===== config.mk =====
export PLATFORM = ihp-sg13g2
export DESIGN_NAME = store_buffer_coalesce
export DESIGN_NICKNAME = d
export VERILOG_FILES = /design/src/rtl/store_buffer_coalesce_pkg.sv /design/src/rtl/store_buffer_coalesce_fwd_merge.sv /design/src/rtl/store_buffer_coalesce.sv
export SDC_FILE = /design/constraint.sdc
export NUM_CORES = 1
export LEC_CHECK = 0
export ABC_CLOCK_PERIOD_IN_PS = 2700
export BUFFER_PORTS_ARGS = -buffer_cell sg13g2_buf_2
export CAP_MARGIN = 30
export CORE_ASPECT_RATIO = 0.75
export CORE_MARGIN = 18
export CORE_UTILIZATION = 55
export CTS_CLUSTER_SIZE = 6
export DETAILED_ROUTE_END_ITERATION = 7
export GPL_TIMING_DRIVEN = 0
export PLACE_DENSITY = 0.88
export RECOVER_POWER = 50
export SYNTH_ARGS = -nofsm -noshare
export SYNTH_HDL_FRONTEND = slang
export SYNTH_SLANG_ARGS = --single-unit

===== constraint.sdc =====
create_clock -name clk -period 2.7 [get_ports clk]
set_input_delay 0.675 -clock clk [delete_from_list [all_inputs] [get_ports clk]]
set_output_delay 0.675 -clock clk [all_outputs]
set_load 0.05 [all_outputs]

===== src/rtl/store_buffer_coalesce_pkg.sv =====
// Shared types for the post-commit store buffer.
//   sb_state_t      drain FSM state
//   store_buffer_t  one buffered store (valid, word address, lane data, byte mask)
//   mem_rqst_t      write request toward the D-cache
//   mem_resp_t      D-cache response; .resp completes the outstanding write
package store_buffer_coalesce_pkg;

    localparam int NUM_STORE_BUFFER_ENTRIES = 2;

    typedef enum logic {
        SB_IDLE = 1'b0,
        SB_BUSY = 1'b1
    } sb_state_t;

    typedef struct packed {
        logic        valid;
        logic [31:0] addr;
        logic [31:0] wdata;
        logic [3:0]  mask;
    } store_buffer_t;

    typedef struct packed {
        logic [31:0] addr;
        logic        rd_en;
        logic        wr_en;
        logic [3:0]  mask;
        logic [31:0] wdata;
    } mem_rqst_t;

    typedef struct packed {
        logic        resp;
        logic [31:0] rdata;
    } mem_resp_t;

    function automatic logic same_word(input logic [31:0] a, input logic [31:0] b);
        return a[31:2] == b[31:2];
    endfunction

endpackage


===== src/rtl/store_buffer_coalesce_fwd_merge.sv =====
// sb_fwd_merge: combinational store-to-load byte forwarding.
// Walks the occupied entries oldest (head) to youngest so a younger store's
// byte overrides an older one; the in-flight head takes part like any other.
//   entries   buffer contents
//   head      index of the oldest entry
//   count     number of occupied entries
//   q_addr    load address, [31:2] compared
//   q_mask    bytes the load needs
//   byte_data forwarded bytes, lanes not covered are 0
//   byte_cov  needed bytes found in the buffer
module sb_fwd_merge
    import store_buffer_coalesce_pkg::*;
#(
    parameter int DEPTH = NUM_STORE_BUFFER_ENTRIES,
    localparam int PTR_W = $clog2(DEPTH),
    localparam int CNT_W = PTR_W + 1
) (
    input  store_buffer_t [DEPTH-1:0] entries,
    input  logic [PTR_W-1:0]          head,
    input  logic [CNT_W-1:0]          count,
    input  logic [31:0]               q_addr,
    input  logic [3:0]                q_mask,
    output logic [31:0]               byte_data,
    output logic [3:0]                byte_cov
);

    logic [PTR_W-1:0] idx;

    always_comb begin
        byte_data = '0;
        byte_cov  = '0;
        idx       = '0;
        for (int i = 0; i < DEPTH; i++) begin
            idx = head + PTR_W'(i);
            if ((CNT_W'(i) < count) && entries[idx].valid &&
                same_word(entries[idx].addr, q_addr)) begin
                for (int b = 0; b < 4; b++) begin
                    if (entries[idx].mask[b] && q_mask[b]) begin
                        byte_data[8*b +: 8] = entries[idx].wdata[8*b +: 8];
                        byte_cov[b]         = 1'b1;
                    end
                end
            end
        end
    end

endmodule


===== src/rtl/store_buffer_coalesce.sv =====
// store_buffer_coalesce: circular FIFO of committed stores drained one at a
// time to the D-cache, with optional same-word merging into the youngest entry
// and store-to-load forwarding.
//   clk, rst                 clock, synchronous active-high reset
//   enq_valid/ready          committed store handshake
//   enq_addr/wdata/mask      word address, lane-shifted data, byte enables
//   ld_query_valid/addr/mask load probe
//   fwd_hit/data/stall       forwarding result
//   dmem_rqst/dmem_resp      D-cache write port
//   empty, count             occupancy
//
// state   | meaning
// SB_IDLE | no write outstanding; launches the head next edge if count>0
// SB_BUSY | head write presented to dmem, held until dmem_resp.resp
module store_buffer_coalesce
    import store_buffer_coalesce_pkg::*;
#(
    parameter int DEPTH    = NUM_STORE_BUFFER_ENTRIES,
    parameter bit COALESCE = 1'b1,
    localparam int PTR_W   = $clog2(DEPTH),
    localparam int CNT_W   = PTR_W + 1
) (
    input  logic             clk,
    input  logic             rst,
    input  logic             enq_valid,
    output logic             enq_ready,
    input  logic [31:0]      enq_addr,
    input  logic [31:0]      enq_wdata,
    input  logic [3:0]       enq_mask,
    input  logic             ld_query_valid,
    input  logic [31:0]      ld_query_addr,
    input  logic [3:0]       ld_query_mask,
    output logic             fwd_hit,
    output logic [31:0]      fwd_data,
    output logic             fwd_stall,
    output mem_rqst_t        dmem_rqst,
    input  mem_resp_t        dmem_resp,
    output logic             empty,
    output logic [CNT_W-1:0] count
);

    store_buffer_t [DEPTH-1:0] entries_q, entries_d;
    logic [PTR_W-1:0]          head_q, head_d, tail_q, tail_d, tail_m1;
    logic [CNT_W-1:0]          count_q, count_d;
    sb_state_t                 state_q, state_d;
    logic                      coalesce_hit, enq_fire, pop;
    logic [31:0]               byte_data;
    logic [3:0]                byte_cov;

    // Merging into the entry currently being written would change data under
    // an outstanding request, so the in-flight head is excluded.
    always_comb begin
        tail_m1      = tail_q - PTR_W'(1);
        coalesce_hit = COALESCE && (count_q != '0) &&
                       same_word(entries_q[tail_m1].addr, enq_addr) &&
                       !((state_q == SB_BUSY) && (tail_m1 == head_q));
        enq_ready    = (count_q < CNT_W'(DEPTH)) || coalesce_hit;
        enq_fire     = enq_valid && enq_ready;
        pop          = (state_q == SB_BUSY) && dmem_resp.resp;
    end

    always_comb begin
        entries_d = entries_q;
        head_d    = head_q;
        tail_d    = tail_q;
        count_d   = count_q;
        state_d   = state_q;

        if (enq_fire) begin
            if (coalesce_hit) begin
                for (int b = 0; b < 4; b++) begin
                    if (enq_mask[b]) begin
                        entries_d[tail_m1].wdata[8*b +: 8] = enq_wdata[8*b +: 8];
                    end
                end
                entries_d[tail_m1].mask = entries_q[tail_m1].mask | enq_mask;
            end else begin
                entries_d[tail_q].valid = 1'b1;
                entries_d[tail_q].addr  = enq_addr;
                entries_d[tail_q].wdata = enq_wdata;
                entries_d[tail_q].mask  = enq_mask;
                tail_d                  = tail_q + PTR_W'(1);
                count_d                 = count_d + CNT_W'(1);
            end
        end

        if (pop) begin
            entries_d[head_q].valid = 1'b0;
            head_d                  = head_q + PTR_W'(1);
            count_d                 = count_d - CNT_W'(1);
        end

        case (state_q)
            SB_IDLE: if (count_q != '0) state_d = SB_BUSY;
            SB_BUSY: if (dmem_resp.resp) state_d = SB_IDLE;
            default: state_d = SB_IDLE;
        endcase
    end

    always_ff @(posedge clk) begin
        if (rst) begin
            entries_q <= '0;
            head_q    <= '0;
            tail_q    <= '0;
            count_q   <= '0;
            state_q   <= SB_IDLE;
        end else begin
            entries_q <= entries_d;
            head_q    <= head_d;
            tail_q    <= tail_d;
            count_q   <= count_d;
            state_q   <= state_d;
        end
    end

    always_comb begin
        dmem_rqst = '0;
        if (state_q == SB_BUSY) begin
            dmem_rqst.addr  = {entries_q[head_q].addr[31:2], 2'b00};
            dmem_rqst.wr_en = 1'b1;
            dmem_rqst.mask  = entries_q[head_q].mask;
            dmem_rqst.wdata = entries_q[head_q].wdata;
        end
    end

    sb_fwd_merge #(.DEPTH(DEPTH)) u_fwd_merge (
        .entries   (entries_q),
        .head      (head_q),
        .count     (count_q),
        .q_addr    (ld_query_addr),
        .q_mask    (ld_query_mask),
        .byte_data (byte_data),
        .byte_cov  (byte_cov)
    );

    always_comb begin
        fwd_hit   = ld_query_valid && (byte_cov == ld_query_mask);
        fwd_stall = ld_query_valid && (byte_cov != 4'h0) && !fwd_hit;
        fwd_data  = ld_query_valid ? byte_data : 32'h0;
        empty     = (count_q == '0);
        count     = count_q;
    end

    a_enq_ready: assert property (@(posedge clk) disable iff (rst) enq_valid |-> enq_ready);
    a_enq_mask:  assert property (@(posedge clk) disable iff (rst) enq_valid |-> (enq_mask != 4'h0));
    a_count:     assert property (@(posedge clk) disable iff (rst) count_q <= CNT_W'(DEPTH));

endmodule


## Yosys cells after proc, flatten, opt, wreduce, memory -nomap -nowiden

Cells that the tools add are included.

- Word-level logic and storage cells: 145
- Output and inout port bits: 108
- Register bits: 143
- Bits of input ports: 141

- Add/sub/neg operators: 5
- Reduce and logical (&&, ||, !) cells: 30
- Mux-type cells: 80
- $lt $le $gt $ge: 10
- Eq/ne operators: 5
- Bitwise gates (word level): 3

Operator list:

| kind | number |
|---|---|
| $mux 138 | 15 |
| $bwmux 138 | 10 |
| $demux 69 s1 | 10 |
| $mux 69 | 6 |
| $mux 68 | 3 |
| $mux 32 | 4 |
| $eq 30x30->1 | 3 |
| $mux 36 | 2 |
| $mux 8 | 8 |
| $mux 37 | 1 |
| $mux 28 | 1 |
| $logic_and 1x1->1 | 23 |
| $mux 20 | 1 |
| $mux 4 | 4 |
| $mux 12 | 1 |
| $mux 1 | 10 |
| $lt 1x2->1 const B | 4 |
| $mux 2 | 3 |
| $eq 4x4->1 | 1 |
| $lt 1x2->1 const A | 2 |
| $or 4x4->4 | 1 |
| $reduce_bool 4->1 | 1 |
| $ge 1x1->1 const B | 3 |
| $add 1x1->1 const B | 2 |
| 12 further kinds | 14 |

## Depth between registers and ports, before layout

Gate-level depths: netlist of run 1.

- Word-level depth: 26
- Depth in mapped cells: 14
- Gate-level depth less buffers: 8

## Cells and area by module

From an unflattened synthesis of run 1, not the netlist that was laid out.

- Cell total of the unflattened synthesis: 1339
- Area, all modules: 21028.4 µm²

By module, submodules not included:

| module | sequential area each (µm²) | times used | area an instance (µm²) | cells each |
|---|---|---|---|---|
| store_buffer_coalesce | 7005.4 | 1 | 15393.3 | 944 |
| sb_fwd_merge | 0.0 | 1 | 5635.0 | 395 |

## Least setup slack after synthesis of run 1

OpenSTA, ideal clock, no wires.

- Kind: input to output
- Start: input ld_query_addr[16]
- End: output fwd_data[10]
- Setup slack: -161 ps
- Stages: 8
- Buffers on the path: 2
- Arrival time: 2186 ps
- Required time: 2025 ps
- Cell sequence: xnor2_1 -> nand4_1 -> nor4_1 -> and4_1 -> buf_4 -> buf_2 -> a22oi_1 -> a221oi_1

- Longest elaborated chain between the ends: 6

Ends and longest elaborated chain:

| element | RTL line | RTL |
|---|---|---|
| start, declared | store_buffer_coalesce.sv:31 | `input logic [31:0] ld_query_addr,` |
| $eq 30x30->1 | store_buffer_coalesce_pkg.sv:36 | `return a[31:2] == b[31:2];` |
| $logic_and 1x1->1 | store_buffer_coalesce_fwd_merge.sv:35 | `if ((CNT_W'(i) < count) && entries[idx].valid &&` |
| $mux 32 | store_buffer_coalesce_fwd_merge.sv:35 |  |
| $mux 8 | store_buffer_coalesce_fwd_merge.sv:38 | `if (entries[idx].mask[b] && q_mask[b]) begin` |
| $mux 32 (*) | store_buffer_coalesce_fwd_merge.sv:35 |  |
| $mux 32 (*) | store_buffer_coalesce.sv:139 | `fwd_data = ld_query_valid ? byte_data : 32'h0;` |
| end, declared | store_buffer_coalesce.sv:34 | `output logic [31:0] fwd_data,` |

Mark *: on every way between the ends. The rest lies on a longest branch, timed or not.

## Worst setup path after layout of run 1

- Start: register head_q
- End: output fwd_data[21]

- Longest elaborated chain between the ends: 8

Ends and longest elaborated chain:

| element | RTL line | RTL |
|---|---|---|
| start, declared | store_buffer_coalesce.sv:43 | `logic [PTR_W-1:0] head_q, head_d, tail_q, tail_d, tail_m1;` |
| start signal, assigned | store_buffer_coalesce.sv:103 | `head_q <= '0;` |
| start signal, assigned | store_buffer_coalesce.sv:109 | `head_q <= head_d;` |
| $mux 69 | - |  |
| $mux 69 (not written as such) | store_buffer_coalesce_fwd_merge.sv:35 |  |
| $eq 30x30->1, or another cell as far along | store_buffer_coalesce_pkg.sv:36 |  |
| $logic_and 1x1->1 or $mux 8 (tied branches) | store_buffer_coalesce_fwd_merge.sv:35, store_buffer_coalesce_fwd_merge.sv:38 |  |
| $mux 32 | store_buffer_coalesce_fwd_merge.sv:35 |  |
| $mux 8 | store_buffer_coalesce_fwd_merge.sv:38 |  |
| $mux 32 (*) | store_buffer_coalesce_fwd_merge.sv:35 |  |
| $mux 32 (*) | store_buffer_coalesce.sv:139 |  |

Mark *: on every way between the ends. The rest lies on a longest branch, timed or not. The select of a mux whose other input is x is not followed.

==> results of run 1 <==
layer usage:
metal	wire, um	track usage (%)	share of wire [%]
Metal2	27400	39.9	41
Metal3	27900	26.7	42
Metal4	10100	2.90	15
Metal5	1260	0.395	1.9
path summary, 6_finish.rpt:
| check | slack (ns) | cells past startpoint | end |
|---|---|---|---|
| worst max-delay path | -1.14 | 16 | fwd_data[21] |
| worst min register to register | 0.32 | 2 | entries_q[115] |
| worst max register to register | -0.61 | 16 | entries_q[81] |
| worst min-delay path | 0.32 | 2 | entries_q[115] |
flip-flops by register name, summed over array words and instances (netlist names):
register	flops
count	2
tail_q	1
entries_q	134
state_q	1
head_q	1
layout make-up:
type | instances | area (um2)
multi-input combinational | 894 | 10300
tie | 142 | 1030
timing repair buffer | 344 | 4230
clock buffer | 49 | 1500
inverter | 8 | 43.5
sequential | 139 | 6810
fill | 1141 | 7130
buffer | 94 | 1420
clock inverter | 11 | 59.9
cells in the mapped netlist (22+ instances only):
| library cell | number | area [um2] |
|---|---|---|
| xnor2_1 | 93 | 1350 |
| a21oi_1 | 118 | 1070 |
| and2_1 | 105 | 953 |
| nand2_1 | 190 | 1380 |
| dfrbpq_1 | 139 | 6810 |
| buf_1 | 49 | 356 |
| a22oi_1 | 36 | 391 |
| nand4_1 | 22 | 240 |
| nor2b_1 | 32 | 290 |
| a21o_1 | 37 | 470 |
| a221oi_1 | 39 | 566 |
| mux2_1 | 140 | 2540 |
repair_timing:
action,in CTS,in global routing
resized for setup,178,81
endpoints found under the setup margin,196,174
pin swaps,57,51
setup buffers,32,28
worst register-to-register path: cells and delay by family (launching register included):
kind / cells / stage delay, ns
muxes: 2 / 0.42
DFF: 1 / 0.18
buffers and inverters: 8 / 1.27
xor gates and xnor gates: 1 / 0.15
AOI/OAI and AO/OA: 2 / 0.39
and+or+nand+nor: 3 / 0.78
power groups by stage:
stage | clock, W | sequential [W] | combinational [W]
floorplan | 0 | 0.00325 | 0.00154
detailed placement | 0 | 0.00327 | 0.00230
global route | 0.00268 | 0.00329 | 0.00288
global placement | 0 | 0.00326 | 0.00214
CTS | 0.00254 | 0.00326 | 0.00259
finish | 0.00260 | 0.00328 | 0.00277
through the flow:
step	util (%)	power, W
floorplan	-	0.00478
global placement	65.6	0.00539
detailed placement	67.3	0.00557
CTS	76.5	0.00838
global route	78.1	0.00885
finish	78.1	0.00865
cells by family after synthesis:
kind of cell,after synthesis,share of synthesized area (%)
other,2,0.0793
AND/OR/NAND/NOR,409,19.2
flip-flops,139,37.2
AO/OA/AOI/OAI,248,14.8
buffers and inverters,105,7.05
XOR/XNOR,94,7.45
multiplexers,143,14.2
==> metrics.cfg, run 1 <==
[critical_path]
worstSetupStartpointType=register
crit_top_cell=buf_16
crit_type=reg2out
crit_chain=buf_16 > buf_16 > buf_16 > buf_16 > mux2_1 > xnor2_1 > nand4_1 > nor4_2 > nand2_2 > buf_2 > nor3_2 > buf_8 > buf_16 > nand2_1 > a221oi_1 > buf_4
cp_max_fo=8
r2r-start=tail_q
required_ns=2.03
crit_path_end_kind=output pin
slowest_delay_ns=0.31
critical_path_buf_inv_count=8
slowest_stage=nand4_1
cp_top_family=simple AND/OR/NAND/NOR gates
startpoint=head_q
worstPathArrival_ns=3.17

[detailed_routing]
first_iter_violations=1641
post_drt_wl_per_cell_um=39.7
vias_per_cell=7.17
drt-pass1-iter-count=5
drc=0
vias=12053
wirelength_um=66700
drtAntennaViolNets=0

[power]
peakVddDrop_mv=5.50
switchingPower_w=0.00256
p_leak_nw=716
p_int_w=0.00609
swShare_pct=29.6
powerDensity_nw_per_um2=340
seqPwrFrac_pct=37.9
pwr-share-comb_pct=32.0
clkPwrFrac_pct=30.0

[clocking]
cts-buffers-inserted=49
cts_root_buffer=buf_8
postCtsHoldBufs=0
cts_tree=done
clk_latency_ns=0.38
clk_path_buf_depth=3
clk_pin_slew_worst_paths_ns=0.02
clock_sinks=139
htreeDepth=5

[sta]
whs_ns=0.324
min_period_ns=3.84
layout_setup_ws_ns=-1.14
finClkSkew_ns=0.0140
post-route-period-util_pct=142
setup_viol=196
drv_fanout=1
drv_slew=0
finalHoldViolCount=0
worstMarginPinSlew_ns=0.388
tns_ns=-92.87
rsz0062_at_grt=yes
slew_headroom_pct=84.5
fmax_ghz=0.260

[die]
tap_cells=0
start_util_pct=56.2
coreArea_um2=32600
boundaryPins=249
die_area_um2=47900
die_w_um=247
die_y_um=194
rows=41

[placed_design]
place_congestion=0.557
dp_cells=1564
io_buffer_count=208
pre_cts_slack_ns=-1.35
place_area_um2=21900
dp_hpwl_um=44000

[flow_run]
maxCapViolations=0

[finish]
nets=1813
final_cell_mix=nand2_1, buf_2, buf_1, mux2_1, tiehi
final_area_um2=25400
area_growth_pct=38.9
final_common_cell=nand2_1
stdcell_count=1681
antenna_cells=0
drive_above_1_share_pct=24.2

[synth]
ys_seq_elements=139
yosysWarnings=1
synth_cell_types=34
yosysSeqAreaShare_pct=37.2
synth_ff_type=dfrbpq_1
syn_inst=1140
netlist_area_um2=18300
postSynthAreaPerCell_um2=16.1

[worst_hold_path]
min_from=entries_q[115]
worst_hold_path_type=reg2reg

[status]
status=finished, violations left
failed_checks=max-fanout violations, negative setup slack

[grt]
grt.overflow.total=0
grt_max_degree=17
track_usage_pct=17.0
grt_pass1_wl_um=89800
grt_antenna_before_repair=0
grt_pass1_vias=11110

Power figures use the tool's default switching activity.
==> run 2, diff against run 1 <==
--- a/config.mk
+++ b/config.mk
@@ -8,13 +8,13 @@
 export ABC_CLOCK_PERIOD_IN_PS = 2700
 export BUFFER_PORTS_ARGS = -buffer_cell sg13g2_buf_2
 export CAP_MARGIN = 30
-export CORE_ASPECT_RATIO = 0.75
+export CORE_ASPECT_RATIO = 1.25
 export CORE_MARGIN = 18
-export CORE_UTILIZATION = 55
+export CORE_UTILIZATION = 45
 export CTS_CLUSTER_SIZE = 6
 export DETAILED_ROUTE_END_ITERATION = 7
 export GPL_TIMING_DRIVEN = 0
-export PLACE_DENSITY = 0.88
+export PLACE_DENSITY = 0.75
 export RECOVER_POWER = 50
 export SYNTH_ARGS = -nofsm -noshare
 export SYNTH_HDL_FRONTEND = slang
==> run 2 against run 1 <==
The run still ends with max-fanout violations, negative setup slack unresolved. Die area rose by 18%. Flip-flop and latch count did not move. Worst hold slack got worse by 0.015 ns. Fmax rose by 9.0%. Routed wire length fell by 14%. Combinational power fell by 7.6%. Power fell by 2.6%. Sequential share of layout area rose by 0.61 points. Setup slack improved by 0.32 ns. Global-route usage fell by 3.7 points. Clock power barely moved. Critical endpoint is now fwd_data[14].
==> metrics.cfg, run 2 (synthesis results as in run 1) <==
[status]
status=finished, violations left  ; unchanged
failed_checks=max-fanout violations, negative setup slack  ; unchanged

[clocking]
clock_sinks=139  ; unchanged
clk_latency_ns=0.38  ; about the same
cts_root_buffer=buf_8  ; unchanged
clk_path_buf_depth=3  ; unchanged
clk_pin_slew_worst_paths_ns=0.03  ; was 0.02 ns
cts-buffers-inserted=49  ; unchanged
htreeDepth=5  ; unchanged
cts_tree=done  ; unchanged

[critical_path]
worstPathArrival_ns=2.85  ; was 3.17 ns
worstSetupStartpointType=register  ; unchanged
required_ns=2.03  ; about the same
crit_path_end_kind=output pin  ; unchanged
crit_type=reg2out  ; unchanged
cp_max_fo=8  ; unchanged
reg2reg_depth=18  ; was 16
r2r_setup_slack_ns=-0.48  ; was -0.61 ns

[grt]
grt_max_degree=17  ; unchanged
grt.overflow.total=0  ; unchanged
grt_pass1_wl_um=82900  ; was 89800 um
grt_pass1_vias=10424  ; was 11.1k
track_usage_pct=13.2  ; was 17.0%
grt_antenna_before_repair=0  ; unchanged

[die]
die_area_um2=56600  ; was 47900 um2
start_util_pct=45.6  ; was 56.2%
rows=59  ; was 41
die_y_um=262  ; was 194 um
die_w_um=216  ; was 247 um
tap_cells=0  ; unchanged
coreArea_um2=40100  ; was 32600 um2
boundaryPins=249  ; unchanged

[detailed_routing]
post_drt_wl_per_cell_um=34.6  ; was 39.7 um
drc=0  ; unchanged
wirelength_um=57500  ; was 66700 um
drtAntennaViolNets=0  ; unchanged
drt-pass1-iter-count=5  ; unchanged
first_iter_violations=1032  ; was 1641
vias=10720  ; was 12.1k
vias_per_cell=6.45  ; was 7.17

[power]
pwr-share-comb_pct=30.4  ; was 32.0%
powerDensity_nw_per_um2=339  ; was 340 nW/um2
swShare_pct=28.8  ; was 29.6%
p_leak_nw=1160  ; was 716 nW
seqPwrFrac_pct=38.8  ; was 37.9%
clkPwrFrac_pct=30.8  ; was 30.0%
switchingPower_w=0.00243  ; was 0.00256 W
p_int_w=0.00600  ; was 0.00609 W
peakVddDrop_mv=3.97  ; was 5.50 mV
p_total_w=0.00843  ; was 0.00865 W

[finish]
layout.filler_cells=2030  ; was 1141
antenna_cells=0  ; unchanged
final_common_cell=nand2_1  ; unchanged
final_cell_mix=nand2_1, buf_2, mux2_1, tiehi, dfrbpq_1  ; was nand2_1, buf_2, buf_1, mux2_1, tiehi
largest_register_ffs=134  ; unchanged
regMostFlops=entries_q  ; unchanged
multi_input_area_um2=10300  ; about the same
seqCellArea_um2=6810  ; unchanged
drive_above_1_share_pct=23.2  ; was 24.2%
utilization_pct=62.0  ; was 78.1%
area_growth_pct=35.8  ; was 38.9%
nets=1795  ; was 1813

[sta]
layout_setup_ws_ns=-0.823  ; was -1.14 ns
drv_slew=0  ; unchanged
finClkSkew_ns=0.0179  ; was 0.0140 ns
drv_fanout=1  ; unchanged
worstMarginPinSlew_ns=0.370  ; was 0.388 ns
rsz0062_at_grt=yes  ; unchanged
setup_viol=163  ; was 196
fmax_ghz=0.284  ; was 0.260 GHz
slew_headroom_pct=85.3  ; was 84.5%
post-route-period-util_pct=130  ; was 142%
finalHoldViolCount=0  ; unchanged
min_period_ns=3.52  ; was 3.84 ns

[worst_hold_path]
worst_hold_path_type=reg2reg  ; unchanged
worstHoldPathCells=2  ; unchanged

[flow_run]
maxCapViolations=0  ; unchanged

[placed_design]
io_buffer_count=208  ; unchanged
place_congestion=0.589  ; was 0.557
dp_hpwl_um=44800  ; was 44000 um

[run 2: cell types whose count changed in the layout (fill, tap and decap cells not counted), sizes merged]
| cell | delta |
|---|---|
| buf | -19 |
| dlygate4sd2 | +1 |
[run 2: what timing repair did]
action,4_1_cts,5_1_grt
gates resized for setup,152,49
setup buffers,31,10
hold buffers,0,0
setup endpoints to repair,166,93
pin swaps,60,45
[run 2: layout make-up]
cell class / count / area share [%]
Inverter: 8 / 0.175
Timing Repair Buffer: 325 / 15.1
Clock buffer: 49 / 6.05
Multi-Input combinational cell: 894 / 41.6
Buffer: 95 / 5.37
Clock inverter: 11 / 0.241
Tie cell: 142 / 4.14
Sequential cell: 139 / 27.4
[run 2: per-stage QoR]
stage	hold WS (ns)	instance area, um2	setup WS (ns)	TNS [ns]	std cells
floorplan	0.283	19500	-0.102	-2.75	1280
global placement	0.299	21400	-0.586	-17.29	1488
detailed placement	0.302	21900	-1.41	-64.91	1564
CTS	0.311	24700	-0.862	-26.87	1654
global route	0.329	24900	-1.00	-97.00	1663
finish	0.309	24900	-0.823	-66.19	1663
[run 2: critical path, stage by stage, from the launching register on]
cell and delay (ns):
dfrbpq_2 0.21, buf_16 0.09, buf_16 0.07, buf_16 0.07, buf_16 0.06, mux2_1 0.17, xnor2_1 0.17, nand4_1 0.20
nor4_2 0.30, nand2_2 0.19, nor3_2 0.20, buf_8 0.13, buf_16 0.07, nand2_2 0.05, a221oi_1 0.26, buf_4 0.21
[run 2: final timing paths]
check                 from             to
max reg2reg         tail_q  entries_q[67]
min reg2reg  entries_q[72]  entries_q[72]
max                 head_q   fwd_data[14]
min          entries_q[72]  entries_q[72]
[run 2: power by group through the flow]
stage | clock network, W | logic, W | registers [W]
2_1_floorplan | 0 | 0.00154 | 0.00325
3_3_place_gp | 0 | 0.00216 | 0.00327
3_5_place_dp | 0 | 0.00232 | 0.00328
4_1_cts | 0.00259 | 0.00252 | 0.00326
5_1_grt | 0.00270 | 0.00271 | 0.00329
6_report | 0.00260 | 0.00256 | 0.00327
[run 2: metal layers]
| metal | share of wire, % | global-route usage (%) | wire [um] |
|---|---|---|---|
| Metal5 | 0.14 | 0 | 80 |
| Metal3 | 41 | 18.9 | 23600 |
| Metal2 | 48 | 33.9 | 27700 |
| Metal4 | 11 | 2.22 | 6160 |
==> run 3, diff against run 2 <==
--- a/config.mk
+++ b/config.mk
@@ -11,11 +11,13 @@
 export CORE_ASPECT_RATIO = 1.25
 export CORE_MARGIN = 18
 export CORE_UTILIZATION = 45
+export CTS_BUF_LIST = sg13g2_buf_4 sg13g2_buf_8
 export CTS_CLUSTER_SIZE = 6
 export DETAILED_ROUTE_END_ITERATION = 7
 export GPL_TIMING_DRIVEN = 0
 export PLACE_DENSITY = 0.75
 export RECOVER_POWER = 50
+export SKIP_CTS_REPAIR_TIMING = 1
 export SYNTH_ARGS = -nofsm -noshare
 export SYNTH_HDL_FRONTEND = slang
 export SYNTH_SLANG_ARGS = --single-unit
==> run 3 against run 2 <==
The run still ends with max-fanout violations, negative setup slack unresolved. Sequential power barely moved. Utilization fell by 1.7 points. Non-clock buffer count did not move. Critical path type unchanged. Largest power group unchanged. Count of clock-buffer cells in the layout did not move. Combinational power fell by 2%. Worst hold slack got worse by 0.00053 ns. Global-route usage fell by 0.54 points. Critical path depth rose by 2.
==> metrics.cfg, run 3 (synthesis results as in run 1) <==
[status]
status=finished, violations left  ; unchanged
failed_checks=max-fanout violations, negative setup slack  ; unchanged

[critical_path]
slowest_stage=nand4_1  ; was nor4_2
worstSetupStartpointType=register  ; unchanged
r2r_setup_slack_ns=-0.52  ; was -0.48 ns
worstPathArrival_ns=2.86  ; was 2.85 ns
reg2reg_depth=17  ; was 18
r2r-start=tail_q  ; unchanged
cp.depth=17  ; was 15
critical_path_buf_inv_count=9  ; was 7
cp_top_family=buffers and inverters  ; was simple AND/OR/NAND/NOR gates
slowest_delay_ns=0.29  ; was 0.30 ns
required_ns=2.03  ; about the same
crit_path_end_kind=output pin  ; unchanged
cp_max_fo=8  ; unchanged
crit_type=reg2out  ; unchanged
startpoint=head_q  ; unchanged
crit_top_cell=buf_16  ; unchanged
crit_chain=buf_8 > buf_16 > buf_16 > buf_16 > buf_16 > mux2_1 > xnor2_1 > nand4_1 > nor4_2 > buf_2 > nand2_2 > nor3_2 > buf_8 > buf_16 > nand2_2 > a221oi_1 > buf_4  ; was buf_16 > buf_16 > buf_16 > buf_16 > mux2_1 > xnor2_1 > nand4_1 > nor4_2 > nand2_2 > nor3_2 > buf_8 > buf_16 > nand2_2 > a221oi_1 > buf_4
endpoint=fwd_data[14]  ; unchanged
rr_endpoint=entries_q[67]  ; unchanged

[power]
p_leak_nw=1170  ; was 1160 nW
pwr-share-comb_pct=31.9  ; was 30.4%
clkPwrFrac_pct=26.6  ; was 30.8%
swShare_pct=29.7  ; was 28.8%
peakVddDrop_mv=5.98  ; was 3.97 mV
powerDensity_nw_per_um2=325  ; was 339 nW/um2
switchingPower_w=0.00234  ; was 0.00243 W
p_int_w=0.00553  ; was 0.00600 W
seqPwrFrac_pct=41.5  ; was 38.8%

[detailed_routing]
drt-pass1-iter-count=5  ; unchanged
post_drt_wl_per_cell_um=34.3  ; was 34.6 um
vias=10735  ; about the same
vias_per_cell=6.46  ; was 6.45
drtAntennaViolNets=0  ; unchanged
first_iter_violations=978  ; was 1032
wirelength_um=57000  ; was 57500 um
drc=0  ; unchanged

[finish]
area_growth_pct=32.2  ; was 35.8%
final_cell_mix=buf_2, nand2_1, buf_1, mux2_1, tiehi  ; was nand2_1, buf_2, mux2_1, tiehi, dfrbpq_1
stdcell_count=1663  ; unchanged
nets=1795  ; unchanged
final_common_cell=buf_2  ; was nand2_1
regMostFlops=entries_q  ; unchanged
antenna_cells=0  ; unchanged
drive_above_1_share_pct=22.4  ; was 23.2%
largest_register_ffs=134  ; unchanged

[die]
start_util_pct=45.6  ; unchanged
die_y_um=262  ; unchanged
die_area_um2=56600  ; unchanged
tap_cells=0  ; unchanged
die_w_um=216  ; unchanged
rows=59  ; unchanged
coreArea_um2=40100  ; unchanged
boundaryPins=249  ; unchanged

[grt]
grt_pass1_wl_um=79500  ; was 82900 um
grt_use_metal3_pct=18.6  ; was 18.9%
grt_use_metal4_pct=1.80  ; was 2.22%
grt_use_metal2_pct=32.2  ; was 33.9%
grt-busiest-layer=Metal2  ; unchanged
grt_pass1_vias=10176  ; was 10.4k
grt_antenna_before_repair=0  ; unchanged
track_usage_pct=12.7  ; was 13.2%
grt_max_degree=17  ; unchanged
grt.overflow.total=0  ; unchanged

[sta]
finalHoldViolCount=0  ; unchanged
drv_fanout=1  ; unchanged
worstMarginPinSlew_ns=0.355  ; was 0.370 ns
tns_ns=-70.12  ; was -66.19 ns
drv_slew=0  ; unchanged
post-route-period-util_pct=131  ; was 130%
whs_ns=0.308  ; was 0.309 ns
fmax_ghz=0.283  ; was 0.284 GHz
slew_headroom_pct=85.8  ; was 85.3%
layout_setup_ws_ns=-0.833  ; was -0.823 ns
rsz0062_at_grt=yes  ; unchanged
setup_viol=164  ; was 163
min_period_ns=3.53  ; was 3.52 ns
finClkSkew_ns=0.0168  ; was 0.0179 ns

[clocking]
htreeDepth=5  ; unchanged
cts_tree=done  ; unchanged
clk_pin_slew_worst_paths_ns=0.03  ; about the same
cts-buffers-inserted=49  ; unchanged
clk_latency_ns=0.32  ; was 0.38 ns
clock_sinks=139  ; unchanged
cts_root_buffer=buf_8  ; unchanged
clk_path_buf_depth=3  ; unchanged

[worst_hold_path]
worstHoldPathCells=2  ; unchanged
worst_hold_path_type=reg2reg  ; unchanged

[flow_run]
maxCapViolations=0  ; unchanged

[placed_design]
place_congestion=0.589  ; unchanged
dp_hpwl_um=44800  ; unchanged
pre_cts_slack_ns=-1.41  ; unchanged
dp_cells=1564  ; unchanged
io_buffer_count=208  ; unchanged

[run 3: cell count changes in the layout (fill, tap and decap cells not counted), moves of 7 or more]
cell     delta
buf_8      +15
buf_1       +7
nand2_2     -8
nand2_1     +8
buf_2      +15
buf_16     -21
buf_4      -16
[run 3: layout make-up]
cell class	count	area, um2
clock buffer	49	1160
clock inverter	11	59.9
inverter	8	43.5
sequential	139	6810
tie	142	1030
fill	2100	15900
multi-input combinational	894	10300
timing repair buffer	324	3460
buffer	96	1340
[run 3: routing by layer]
metal | wire length, um | vias to the layer above | part of all wire [%]
Metal4 | 6190 | 18 | 11
Metal1 | - | 4998 | -
Metal5 | 70 | - | 0.12
Metal3 | 23700 | 683 | 42
Metal2 | 27000 | 5036 | 47
[run 3: per-stage QoR]
step,util (%),instance area (um2),total power [W]
2_1_floorplan,-,19500,0.00478
3_3_place_gp,53.3,21400,0.00543
3_5_place_dp,54.6,21900,0.00559
4_1_cts,57.7,23100,0.00766
5_1_grt,60.3,24200,0.00813
6_report,60.3,24200,0.00787
[run 3: how the worst min path moves through the flow]
stage                          endpoint  slack (ns)           from
after floorplan           entries_q[69]        0.28  entries_q[69]
after global placement    entries_q[72]        0.30  entries_q[72]
after detailed placement  entries_q[72]        0.30  entries_q[72]
after CTS                 entries_q[72]        0.31  entries_q[72]
after global routing      entries_q[71]        0.33  entries_q[71]
final                     entries_q[72]        0.31  entries_q[72]
[run 3: worst min-delay path: cells and delay by family (launching register included)]
kind	cells	cell delay [ns]
and+or+nand+nor	1	0.04
DFF	1	0.19
AOI/OAI and AO/OA	1	0.05
[run 3: power groups by stage]
stage	sequential (W)	clock [W]	combinational (W)
floorplan	0.00325	0	0.00154
global placement	0.00327	0	0.00216
detailed placement	0.00328	0	0.00232
CTS	0.00325	0.00208	0.00233
global route	0.00328	0.00219	0.00266
finish	0.00326	0.00209	0.00251
